--- src/rtl/alu_share_arbiter_pkg.sv ---
// Purpose: shared ALU definitions (opcodes, sequencer states, request payload).
// Latency: n/a (definitions only).
// Backpressure: n/a.
// Contents: ALU_FWD/ADD/OR/AND opcode constants, state_t (IDLE/WAIT/RESP),
//           alu_req_t packed request payload.
package alu_defs;

  localparam logic [2:0] ALU_FWD = 3'b000;
  localparam logic [2:0] ALU_ADD = 3'b001;
  localparam logic [2:0] ALU_OR  = 3'b010;
  localparam logic [2:0] ALU_AND = 3'b011;

  typedef enum logic [1:0] {
    IDLE = 2'd0,
    WAIT = 2'd1,
    RESP = 2'd2
  } state_t;

  typedef struct packed {
    logic [2:0] op;
    logic [7:0] operand1;
    logic [7:0] operand2;
  } alu_req_t;

endpackage

--- src/rtl/alu_share_grant.sv ---
// Purpose: grant selection between the two ALU requesters, plus LAST_GRANT pointer.
// Latency: combinational grant; pointer updates on the accepting edge.
// Backpressure: none of its own; the sequencer only uses the grant while idle.
// Macro: ALU_SHARE_RR_EN selects round-robin; undefined gives fixed priority to port 0.
// Ports: clk, reset (async, active-high), req0_valid, req1_valid, take (handshake),
//        grant_vld (some request present), grant_id (winning port).
module alu_share_grant (
  input  logic clk,
  input  logic reset,
  input  logic req0_valid,
  input  logic req1_valid,
  input  logic take,
  output logic grant_vld,
  output logic grant_id
);

  assign grant_vld = req0_valid | req1_valid;

`ifdef ALU_SHARE_RR_EN
  // Points at the port served last; resets to 1 so port 0 wins first.
  logic last_grant;

  always_comb begin
    grant_id = 1'b0;
    if (req0_valid && req1_valid) begin
      grant_id = ~last_grant;
    end else begin
      grant_id = req1_valid;
    end
  end

  always_ff @(posedge clk or posedge reset) begin
    if (reset) begin
      last_grant <= 1'b1;
    end else if (take) begin
      last_grant <= grant_id;
    end
  end
`else
  // Fixed priority: port 1 only wins when port 0 is absent.
  assign grant_id = req1_valid & ~req0_valid;

  logic unused_rr;
  assign unused_rr = &{1'b0, clk, reset, take};
`endif

endmodule

--- src/rtl/alu_share_arbiter.sv ---
// Purpose: shares one 8-bit ALU between decode (port 0) and aux (port 1) requesters.
// Latency: result captured SETTLE_CYCLES edges after the accepting edge; issues spaced >= SETTLE_CYCLES+2.
// Backpressure: response held until rsp_ready; no request is accepted while busy.
// Macro: ALU_SHARE_RR_EN (tested only inside alu_share_grant) enables round-robin.
// Ports: req0_*/req1_* valid/ready request ports, alu_* registered ALU inputs and
//        raw ALU outputs, rsp_* held response (valid/ready), busy = not IDLE.
module alu_share_arbiter
  import alu_defs::*;
#(
  parameter int SETTLE_CYCLES = 1  // legal range 1..15
) (
  input  logic       clk,
  input  logic       reset,
  input  logic       req0_valid,
  output logic       req0_ready,
  input  logic [7:0] req0_operand1,
  input  logic [7:0] req0_operand2,
  input  logic [2:0] req0_alu_op,
  input  logic       req1_valid,
  output logic       req1_ready,
  input  logic [7:0] req1_operand1,
  input  logic [7:0] req1_operand2,
  input  logic [2:0] req1_alu_op,
  output logic [7:0] alu_operand1,
  output logic [7:0] alu_operand2,
  output logic [2:0] alu_op,
  input  logic [7:0] alu_result,
  input  logic       alu_zero,
  output logic       rsp_valid,
  input  logic       rsp_ready,
  output logic       rsp_id,
  output logic [7:0] rsp_result,
  output logic       rsp_zero,
  output logic       busy
);

  localparam logic [3:0] SETTLE_LOAD = 4'(SETTLE_CYCLES - 1);

  state_t     state, state_nxt;
  logic [3:0] settle_cnt;
  logic       grant_vld;
  logic       grant_id;
  logic       take;
  alu_req_t   sel_req;

  alu_share_grant u_grant (
    .clk        (clk),
    .reset      (reset),
    .req0_valid (req0_valid),
    .req1_valid (req1_valid),
    .take       (take),
    .grant_vld  (grant_vld),
    .grant_id   (grant_id)
  );

  // Payload of the winning port; only sampled on the handshake edge.
  assign sel_req = grant_id ? '{op: req1_alu_op, operand1: req1_operand1, operand2: req1_operand2}
                            : '{op: req0_alu_op, operand1: req0_operand1, operand2: req0_operand2};

  always_ff @(posedge clk or posedge reset) begin
    if (reset) begin
      state <= IDLE;
    end else begin
      state <= state_nxt;
    end
  end

  // READY is gated by reset so nothing looks accepted while reset is held.
  always_comb begin
    state_nxt  = state;
    req0_ready = 1'b0;
    req1_ready = 1'b0;
    take       = 1'b0;
    case (state)
      IDLE: begin
        take       = grant_vld & ~reset;
        req0_ready = take & ~grant_id;
        req1_ready = take & grant_id;
        if (take) begin
          state_nxt = WAIT;
        end
      end
      WAIT: begin
        if (settle_cnt == 4'd0) begin
          state_nxt = RESP;
        end
      end
      RESP: begin
        // Returning to IDLE costs one bubble before the next grant.
        if (rsp_ready) begin
          state_nxt = IDLE;
        end
      end
      default: state_nxt = IDLE;
    endcase
  end

  // ALU input registers deliberately keep their value after the response.
  always_ff @(posedge clk or posedge reset) begin
    if (reset) begin
      alu_operand1 <= 8'h00;
      alu_operand2 <= 8'h00;
      alu_op       <= ALU_FWD;
      settle_cnt   <= 4'd0;
      rsp_valid    <= 1'b0;
      rsp_id       <= 1'b0;
      rsp_result   <= 8'h00;
      rsp_zero     <= 1'b0;
    end else begin
      if (take) begin
        alu_operand1 <= sel_req.operand1;
        alu_operand2 <= sel_req.operand2;
        alu_op       <= sel_req.op;
        rsp_id       <= grant_id;
        settle_cnt   <= SETTLE_LOAD;
      end else if (state == WAIT && settle_cnt != 4'd0) begin
        settle_cnt <= settle_cnt - 4'd1;
      end

      if (state == WAIT && settle_cnt == 4'd0) begin
        rsp_result <= alu_result;
        rsp_zero   <= alu_zero;
        rsp_valid  <= 1'b1;
      end else if (state == RESP && rsp_ready) begin
        rsp_valid <= 1'b0;
      end
    end
  end

  assign busy = (state != IDLE);

endmodule

--- config.mk ---
export PLATFORM = ihp-sg13g2
export DESIGN_NAME = alu_share_arbiter
export DESIGN_NICKNAME = d
export VERILOG_FILES = /design/src/rtl/alu_share_arbiter_pkg.sv /design/src/rtl/alu_share_grant.sv /design/src/rtl/alu_share_arbiter.sv
export SDC_FILE = /design/constraint.sdc
export NUM_CORES = 1
export LEC_CHECK = 0
export BUFFER_PORTS_ARGS = -buffer_cell sg13g2_buf_2
export CAP_MARGIN = 10
export CORE_MARGIN = 25
export CORE_UTILIZATION = 45
export DETAILED_ROUTE_END_ITERATION = 8
export PLACE_DENSITY = 0.81
export SYNTH_ARGS = -nofsm -noshare
export SYNTH_HDL_FRONTEND = slang
export SYNTH_SLANG_ARGS = --single-unit
--- constraint.sdc ---
create_clock -name clk -period 1 [get_ports clk]
set_input_delay 0.05 -clock clk [delete_from_list [all_inputs] [get_ports clk]]
set_output_delay 0.05 -clock clk [all_outputs]
set_load 0.01 [all_outputs]
# Word-level counts from Yosys, hierarchy flattened

Cells that the tools add are included.

Bits in writable memories: 0
Memories: 0
Input port bits: 52
Bits in read-only memories: 0
Bits in registers: 36
Bits in latches: 0

Muxes and demuxes: 12
Equality and inequality tests: 5
$mul: 0
Divide/modulo/power cells: 0
Reduce and logical (&&, ||, !) cells: 10
Add/subtract/negate cells: 1
Order comparisons: 0
Shift operators: 0
Bitwise gates (word level): 8

Operators by type and width:

| kind                  | number |
|---|---|
| $mux W19              | 1 |
| $mux W4               | 2 |
| $mux W2               | 3 |
| $ne A2 B2 Y1 const B  | 3 |
| $pmux W2 S3           | 1 |
| $reduce_bool A2 Y1    | 3 |
| $mux W1               | 5 |
| $and A1 B1 Y1         | 4 |
| $logic_not A4 Y1      | 1 |
| $reduce_bool A4 Y1    | 1 |
| $sub A4 B1 Y4 const B | 1 |
| $logic_and A1 B1 Y1   | 3 |
| $not A1 Y1            | 3 |
| $reduce_and A3 Y1     | 1 |
| $eq A2 B1 Y1 const B  | 1 |
| $eq A2 B2 Y1 const B  | 1 |
| $logic_not A2 Y1      | 1 |
| $or A1 B1 Y1          | 1 |

# Longest topological paths before layout

Gate-level depths: netlist of the first run.

Depth in word-level cells: 5
Mapped depth: 5
Mapped depth without buffers: 3

# By module

Synthesis of the first run repeated with hierarchy kept, for this count alone.

Cells, all modules: 123
Area, all modules: 3044.6 um^2

Modules (own cells, without submodules):

| module            | cells an instance | area each (um^2) | times used |
|---|---|---|---|
| alu_share_arbiter | 121               | 3026.4           | 1 |
| alu_share_grant   | 2                 | 18.1             | 1 |

# Worst setup path before layout of the first run

OpenSTA, ideal clock, no wires.

Kind: reg2reg
Start point: register state[1]
End point: register alu_operand1[0]
Path buffers: 2
Cell stages (with the launch flop): 6
Data arrival time: 743 ps
Required time: 878 ps
Slack: 135 ps
Cells stage by stage: dfrbpq_1 nor3_2 nor2b_2 buf_8 buf_16 mux2_1

Longest elaborated chain between the ends: 2

RTL lines:

| element                | RTL line                 | text |
|---|---|---|
| from (decl)            | alu_share_arbiter.sv:39  | `state_t state, state_nxt;` |
| from (signal assigned) | alu_share_arbiter.sv:64  | `state <= state_nxt;` |
| $logic_not A2 Y1       | alu_share_arbiter.sv:74  | `case (state)` |
| $mux W1                | alu_share_arbiter.sv:74  |  |
| to (signal assigned)   | alu_share_arbiter.sv:111 | `alu_operand1 <= sel_req.operand1;` |
| to (decl)              | alu_share_arbiter.sv:24  | `output logic [7:0] alu_operand1,` |

Every way passes these cells.
A chain may end at the register's enable or synchronous reset.

# Final worst setup path of the first run

Start point: register state[1]
End point: output port req1_ready

Longest elaborated chain between the ends: 2

RTL lines:

| element          | RTL line                | text |
|---|---|---|
| $logic_not A2 Y1 | alu_share_arbiter.sv:74 |  |
| $mux W1          | alu_share_arbiter.sv:74 |  |
| to (decl)        | alu_share_arbiter.sv:20 | `output logic req1_ready,` |

Every way passes these cells.

==> results of run 1 <==
state kept, by name, summed over array words and instances (netlist names):
name	count
rsp_valid	1
alu_operand1	8
alu_operand2	8
rsp_id	1
state	2
rsp_result	8
rsp_zero	1
alu_op	3
settle_cnt	4
cell usage after synthesis (2+ instances only):
cell / number
mux2_1: 48
dfrbpq_1: 36
buf_8: 4
inv_1: 4
o21ai_1: 4
a21oi_1: 3
nor2_1: 3
nor2b_2: 3
buf_16: 2
nand2b_1: 2
nand3_1: 2
layout make-up:
class,instances,area share (%)
sequential,36,42.5
clock inverter,4,0.524
clock buffer,9,3.15
inverter,4,0.524
multi-input combinational,79,28.9
timing repair buffer,106,24.4
power breakdown:
part | internal, uW | total, uW | switching [uW]
registers | 2800 | 2990 | 193
logic | 917 | 1530 | 610
clock network | 341 | 655 | 314
through the flow:
stage / cell area [um2] / setup TNS (ns) / hold WS (ns) / util, %
final: 4150 / 0 / 0.0223 / 63.0
after global routing: 4150 / -0.0792 / 0.00113 / 63.0
after CTS: 4080 / -0.00502 / 0.0142 / 61.9
after detailed placement: 3900 / 0 / 0.228 / 59.1
after global placement: 3900 / 0 / 0.228 / 59.1
after floorplan: 3170 / 0 / 0.131 / -
cell families (layout without fill, tap and decap cells):
group | count (synthesis) | after routing | share of synthesized area, %
multiplexers | 48 | 48 | 27.5
flip-flops | 36 | 36 | 55.6
AND/OR/NAND/NOR | 23 | 23 | 7.96
buffers and inverters | 10 | 123 | 6.53
AO/OA/AOI/OAI | 8 | 8 | 2.40
final timing paths:
check | cells past startpoint | slack, ns | to | start
setup / recovery | 5 | 0.04 | req1_ready | state[1]
hold / removal | 2 | 0.02 | rsp_result[7] | alu_result[7]
setup reg to reg | 5 | 0.06 | rsp_id | state[1]
hold reg to reg | 2 | 0.31 | rsp_valid | rsp_valid
max in group asynchronous | 4 | 0.50 | alu_operand2[0] | reset
min in group asynchronous | 2 | 0.16 | settle_cnt[0] | reset
timing repair:
item	in CTS	in global routing
setup buffers	1	5
hold buffers	1	0
cloned	0	0
resized for setup	3	7
hold endpoints to repair	1	0
setup endpoints to repair	1	15
pin swaps	0	1
metal layers:
| layer | vias to the layer above | track usage [%] | part of all wire [%] |
|---|---|---|---|
| Metal5 | - | 0 | 0 |
| Metal4 | 0 | 0 | 0.36 |
| Metal3 | 8 | 9.69 | 52 |
| Metal2 | 537 | 11.1 | 48 |
| Metal1 | 691 | - | - |
worst max-delay path, cell delays in order (launching register included):
cell      delay [ns]
dfrbpq_1        0.18
nor3_2          0.10
nor2b_2         0.16
buf_8           0.10
and2_1          0.08
buf_2           0.08
==> run_results.csv, run 1 <==
group,metric,value,unit
place,gp_congestion,0.570,
cells_and_area,ff_latch_area,1770,um2
cells_and_area,final_cell_mix,"buf_2, mux2_1, dfrbpq_1",
setup_path,arrival,0.91,ns
floorplanning,taps,0,
sta,worst_slack,0.0374,ns
cells_and_area,finalNonFillerCells,238,
global_routing,grt-ovfl-total,0,
clock_tree,cts-htree-levels,3,
sta,max_freq,1.04,GHz
routing,drtAntennaViolNets,0,
routing,first_pass_iters,4,
floorplanning,die_area,17900,um2
routing,wire_per_inst,28.2,um
yosys,synthesis.area,3170,um2
yosys,syn_nets,177,
pwr,leakage,0.185,uW
routing,wl_metal3,3470,um
yosys,ys_ff_latch,36,
setup_path,end_kind,"primary output",
setup_path,start_kind,"flip-flop",
sta,rsz0062_at_grt,"true",
floorplanning,die_w,134,um
routing,totalWireLength,6720,um
place,io_buffer_count,84,
place,dp_slack,0.0450,ns
sta,maxSlewHeadroom,91.9,%
min_path,hold_path.class,"primary input to flip-flop",
yosys,synth_top_cell_by_area,"dfrbpq_1",
sta,finalCritPeriodShare,96.3,%
routing,first_iter_violations,66,
global_routing,grt_antenna_before_repair,0,
clock_tree,cts_tree,"built",
sta,hold_viol_final,0,
setup_path,path_class,"flip-flop to primary output",
sta,setup_viol,0,
global_routing,grt_max_degree,9,
flow_run,cap_viol_max_count,0,
cells_and_area,drive_gt1_share,48.3,%
global_routing,grt.total_usage,5.18,%
yosys,postSynthAreaPerCell,25.4,um2
sta,worst_pin_slew,0.203,ns
floorplanning,initial_core_util,48.1,%
cells_and_area,nets,288,
pwr,p_per_area,1250,nW/um2
place,dp_hpwl,5630,um
routing,viasPerCell,5.19,
global_routing,grt_pass1_vias,1336,
clock_tree,clockRootBuffer,"buf_4",
routing,vias,1236,
cells_and_area,antenna_cells_inserted,0,
setup_path,path_max_fanout,5,
yosys,synth_warnings,1,
yosys,yosys.area.top_type_share,55.6,%
routing,drc_errors,0,
sta,final.min_clock_period,0.963,ns
clock_tree,clockBufferDepth,2,
pwr,vdd_drop_max,6.44,mV
yosys,synthTopCellsByArea,"dfrbpq_1, mux2_1, buf_8, buf_16, nor2b_2",
clock_tree,cts.sinks,36,
floorplanning,coreArea,6590,um2
global_routing,grt_pass1_wl,9520,um
cells_and_area,area_delta_synth_final,31.0,%
yosys,netlist_instances,125,
sta,drv_fanout,0,
clock_tree,clock_latency,0.22,ns
floorplanning,fp-row-count,21,
floorplanning,design.portCount,85,
pwr,finalPower,5170,uW
cells_and_area,multi_input_area,1200,um2
outcome,status,"completed",
yosys,yosysUniqueCellTypes,25,
clock_tree,cts_buffers,9,
yosys,ys_seq_area_share,55.6,%
setup_path,cp.required,0.95,ns
routing,wl_metal2,3230,um
floorplanning,die_y,134,um
place,dp.cells,218,
sta,drv_slew,0,
cells_and_area,final_common_cell,"buf_2",
clock_tree,cts.clk_slew.worst_paths,0.04,ns
cells_and_area,fillers,332,
yosys,synth_flop_cell,"dfrbpq_1",
sta,fin_worst_skew,0.00289,ns
routing,metal4_length,24,um
Note: power is estimated with default switching activity, not from simulation.
==> run 2: changes to the inputs <==
ABC_AREA = 1   (was not set)
CORE_ASPECT_RATIO = 1.2   (was not set)
==> run_results.csv, run 2 <==
group,metric,value,unit
sta,fin_worst_skew,0.00536,ns
clock_tree,clockRootBuffer,"buf_4",
cells_and_area,area_delta_synth_final,37.6,%
sta,setup_viol,0,
routing,first_iter_violations,66,
sta,drv_fanout,0,
yosys,synth_warnings,1,
yosys,netlist_instances,232,
global_routing,grt.total_usage,6.15,%
cells_and_area,fillers,379,
setup_path,path_max_fanout,8,
global_routing,grt_pass1_vias,1736,
pwr,leakage,0.182,uW
cells_and_area,finalNonFillerCells,357,
floorplanning,coreArea,7010,um2
sta,rsz0062_at_grt,"false",
yosys,syn_nets,284,
routing,first_pass_iters,4,
clock_tree,cts_buffers,9,
yosys,synthTopCellsByArea,"dfrbpq_1, nand2_1, o21ai_1, inv_1, buf_8",
clock_tree,cts-htree-levels,3,
global_routing,grt_antenna_before_repair,0,
cells_and_area,drive_gt1_share,31.7,%
sta,finalCritPeriodShare,90.4,%
cells_and_area,nets,407,
routing,totalWireLength,8050,um
yosys,postSynthAreaPerCell,14.2,um2
outcome,status,"completed",
routing,vias,1759,
sta,fin_setup_tns,0,ns
routing,drtAntennaViolNets,0,
setup_path,arrival,0.85,ns
routing,viasPerCell,4.93,
clock_tree,cts.sinks,36,
floorplanning,design.portCount,85,
cells_and_area,antenna_cells_inserted,0,
clock_tree,cts_tree,"built",
floorplanning,initial_core_util,46.9,%
cells_and_area,final_common_cell,"nand2_1",
yosys,ys_seq_area_share,53.6,%
setup_path,cp.required,0.95,ns
sta,holdWs,0.0319,ns
clock_tree,clockBufferDepth,2,
yosys,yosysUniqueCellTypes,19,
min_path,min_path_cells,3,
floorplanning,die_y,144,um
global_routing,grt_max_degree,9,
yosys,synthesis.area,3290,um2
cells_and_area,final_cell_mix,"nand2_1, buf_2, inv_1",
yosys,synth_top_cell_by_area,"dfrbpq_1",
sta,max_freq,1.11,GHz
yosys,synth_most_common_cell,"nand2_1",
floorplanning,taps,0,
min_path,hold_path.class,"primary input to flip-flop",
place,dp_hpwl,6480,um
setup_path,start_kind,"flip-flop",
cells_and_area,reg_top3,"alu_operand1: 8 flops, alu_operand2: 8 flops, rsp_result: 8 flops",
routing,drc_errors,0,
floorplanning,fp-row-count,24,
clock_tree,clock_latency,0.21,ns
pwr,vdd_drop_max,8.03,mV
flow_run,cap_viol_max_count,0,
place,dp.cells,331,
setup_path,r2r_cells,6,
yosys,synth_flop_cell,"dfrbpq_1",
setup_path,path_class,"flip-flop to primary output",
clock_tree,cts.clk_slew.worst_paths,0.04,ns
sta,final.min_clock_period,0.904,ns
yosys,ys_ff_latch,36,
place,io_buffer_count,84,
sta,maxSlewHeadroom,90.7,%
pwr,p_per_area,1240,nW/um2
floorplanning,die_area,18400,um2
global_routing,grt_pass1_wl,11800,um
setup_path,end_kind,"primary output",
routing,wire_per_inst,22.5,um
floorplanning,die_w,128,um
yosys,yosys.area.top_type_share,53.6,%
sta,hold_viol_final,0,
sta,drv_slew,0,
place,gp_congestion,0.548,
sta,worst_pin_slew,0.232,ns
global_routing,grt-ovfl-total,0,
yosys,synth_common_cells,"nand2_1, dfrbpq_1, inv_1",
-- run 2: final timing paths --
kind	start	end	slack [ns]
hold / removal	alu_result[5]	rsp_result[5]	0.03
hold reg to reg	settle_cnt[3]	settle_cnt[3]	0.29
max in group asynchronous	reset	settle_cnt[1]	0.46
min in group asynchronous	reset	alu_op[0]	0.22
setup / recovery	state[1]	req0_ready	0.1
setup reg to reg	settle_cnt[1]	rsp_result[6]	0.11
-- run 2: per-layer routing --
layer | vias to the layer above | wire length, um | GRT usage [%]
Metal4 | 2 | 68 | 0
Metal5 | - | 5 | 0
Metal3 | 21 | 3250 | 9.25
Metal2 | 754 | 4720 | 16.2
Metal1 | 982 | - | -
-- run 2: timing repair --
item                       in CTS  in global routing
pin swaps                       0                  1
cloned                          0                  0
hold buffers                    9                  0
setup buffers                   0                  4
hold endpoints to repair        9                  0
resized for setup               1                  6
setup endpoints to repair       1                  8
-- run 2: worst max-delay path, cell delays in order (launching register included) --
cell      delay, ns
dfrbpq_2       0.20
nor2_2         0.08
nand2_2        0.08
buf_4          0.11
nor2_2         0.08
buf_2          0.10
-- run 2: stage by stage --
step           power [uW]  instance area, um2  worst slack [ns]  utilization (%)
2_1_floorplan        4040                3290            0.0367                -
3_3_place_gp         4820                4170             0.124             59.5
3_5_place_dp         4880                4170            0.0674             59.5
4_1_cts              5580                4480            0.0224             63.8
5_1_grt              5950                4530          0.000310             64.6
6_report             5600                4530            0.0960             64.6
-- run 2: kinds of logic after synthesis --
| family | Yosys count | synth area share, % |
|---|---|---|
| AOI/OAI and AO/OA | 35 | 9.76 |
| buffers and inverters | 47 | 10.3 |
| DFF | 36 | 53.6 |
| and+or+nand+nor | 114 | 26.4 |
-- run 2: cell type report --
| class | instances | area, um2 | area share (%) |
|---|---|---|---|
| Sequential cell | 36 | 1770 | 39.0 |
| Clock inverter | 4 | 21.8 | 0.481 |
| Inverter | 38 | 210 | 4.65 |
| Clock buffer | 9 | 131 | 2.88 |
| Timing Repair Buffer | 121 | 1200 | 26.6 |
| Multi-Input combinational cell | 149 | 1200 | 26.4 |
-- run 2: power breakdown --
part,switching (uW),total (uW),internal [uW]
logic,943,1800,855
registers,241,3140,2900
clock network,322,663,341
==> run 3: changes to the inputs <==
PLACE_DENSITY = not set   (was 0.81)
PLACE_DENSITY_LB_ADDON = 0.08   (was not set)
==> run_results.csv, run 3 (synthesized netlist as in run 2, its figures left out) <==
group,metric,value,unit
setup_path,cp.required,0.95,ns
pwr,internal-power,4060,uW
clock_tree,cts_buffers,9,
cells_and_area,antenna_cells_inserted,0,
global_routing,grt.total_usage,6.09,%
cells_and_area,final_common_cell,"nand2_1",
global_routing,grt_pass1_vias,1812,
global_routing,grt_max_degree,9,
global_routing,grt_antenna_before_repair,0,
routing,wire_per_inst,21.9,um
pwr,switching_share,26.8,%
clock_tree,cts-htree-levels,3,
floorplanning,taps,0,
clock_tree,cts.sinks,36,
cells_and_area,fillers,401,
setup_path,r2r_cells,6,
global_routing,grt_pass1_wl,11600,um
cells_and_area,final_core_util,63.8,%
routing,wl_metal2,4470,um
setup_path,path_max_fanout,6,
pwr,switching_power,1490,uW
routing,drc_errors,0,
sta,maxSlewHeadroom,89.8,%
cells_and_area,reg_top3,"alu_operand1: 8 flops, alu_operand2: 8 flops, rsp_result: 8 flops",
floorplanning,design.portCount,85,
min_path,whs_endpoint,"rsp_zero",
cells_and_area,drive_gt1_share,31.8,%
place,io_buffer_count,84,
routing,drtAntennaViolNets,0,
routing,vias,1730,
sta,drv_fanout,0,
routing,first_pass_iters,4,
outcome,status,"completed",
sta,fin_worst_skew,0.00544,ns
floorplanning,die_w,128,um
routing,wl_metal3,3270,um
clock_tree,cts_tree,"built",
place,dp_hpwl,6360,um
routing,viasPerCell,4.87,
cells_and_area,finalNonFillerCells,355,
cells_and_area,ff_latch_area,1770,um2
cells_and_area,multi_input_area,1190,um2
min_path,min_path_cells,3,
setup_path,r2r-start,"settle_cnt[1]",
sta,worst_pin_slew,0.256,ns
global_routing,grt-ovfl-total,0,
setup_path,path_class,"flip-flop to primary output",
place,dp.cells,329,
sta,rsz0062_at_grt,"true",
sta,setup_viol,0,
sta,max_freq,1.08,GHz
routing,totalWireLength,7790,um
pwr,clkPwrFrac,12.2,%
pwr,comb_power_share,31.5,%
pwr,p_per_area,1240,nW/um2
setup_path,rr_endpoint,"rsp_zero",
place,dp_slack,0.113,ns
pwr,leakage,0.181,uW
pwr,power_frac_seq,56.3,%
flow_run,cap_viol_max_count,0,
pwr,vdd_drop_max,11.7,mV
setup_path,rrSetupSlack,0.12,ns
sta,hold_viol_final,0,
setup_path,arrival,0.87,ns
clock_tree,cts.clk_slew.worst_paths,0.04,ns
setup_path,start_kind,"flip-flop",
place,gp_congestion,0.538,
cells_and_area,nets,405,
setup_path,end_kind,"primary output",
sta,finalCritPeriodShare,92.4,%
floorplanning,fp-row-count,24,
clock_tree,clockBufferDepth,2,
min_path,hold_path.class,"primary input to flip-flop",
sta,final.min_clock_period,0.924,ns
cells_and_area,final_cell_mix,"nand2_1, buf_2, inv_1",
sta,worst_slack,0.0765,ns
sta,drv_slew,0,
cells_and_area,area_delta_synth_final,36.0,%
clock_tree,clockRootBuffer,"buf_4",
min_path,worstHoldStart,"alu_zero",
floorplanning,initial_core_util,46.9,%
floorplanning,die_y,144,um
clock_tree,clock_latency,0.22,ns
floorplanning,coreArea,7010,um2
floorplanning,die_area,18400,um2
routing,metal4_length,54,um
routing,first_iter_violations,101,
run 3: layout make-up:
class	count	area share, %
timing repair buffer	119	25.7
sequential	36	39.5
inverter	38	4.78
clock inverter	4	0.486
multi-input combinational	149	26.6
clock buffer	9	2.92
run 3: worst max path at each step:
stage,from,endpoint,slack [ns],cells past startpoint
CTS,state[1],req1_ready,0.02,7
floorplan,reset,alu_operand1[6],0.04,7
global route,state[0],req1_ready,-0.01,7
detailed placement,settle_cnt[1],rsp_zero,0.11,6
finish,state[0],req0_ready,0.08,5
global placement,req0_valid,alu_operand1[6],0.12,6
run 3: through the flow:
| stage | cell area (um2) | hold slack, ns | TNS (ns) | total power [uW] |
|---|---|---|---|---|
| floorplan | 3290 | 0.131 | 0 | 4040 |
| global placement | 4120 | 0.214 | 0 | 4810 |
| detailed placement | 4120 | 0.220 | 0 | 4840 |
| CTS | 4450 | 0.00837 | 0 | 5570 |
| global route | 4480 | 0.0104 | -0.0220 | 5910 |
| finish | 4480 | 0.00923 | 0 | 5540 |
run 3: power groups by stage:
stage               combinational [uW]  clock [uW]  sequential [uW]
floorplan                          810           0             3230
global placement                  1670           0             3140
detailed placement                1700           0             3140
CTS                               1750         694             3130
global route                      1970         760             3180
finish                            1740         677             3120
run 3: what timing repair did:
item / 4_1_cts / 5_1_grt
pin swaps: 1 / 2
setup endpoints to repair: 1 / 4
resized for setup: 3 / 4
endpoints found under the hold margin: 9 / 0
hold buffers: 9 / 0
setup buffers: 1 / 3
run 3: critical path, cell delays in order, from the launching register on:
cell and delay (ns):
dfrbpq_2 0.20, nor2_2 0.08, nand2_2 0.08, buf_2 0.11, nor2_1 0.08, buf_2 0.12
run 3: layer usage:
metal	global-route usage [%]	vias up	part of all wire (%)
Metal5	0	-	0
Metal3	9.46	14	42
Metal4	0	0	0.69
Metal2	15.6	742	57
Metal1	-	974	-
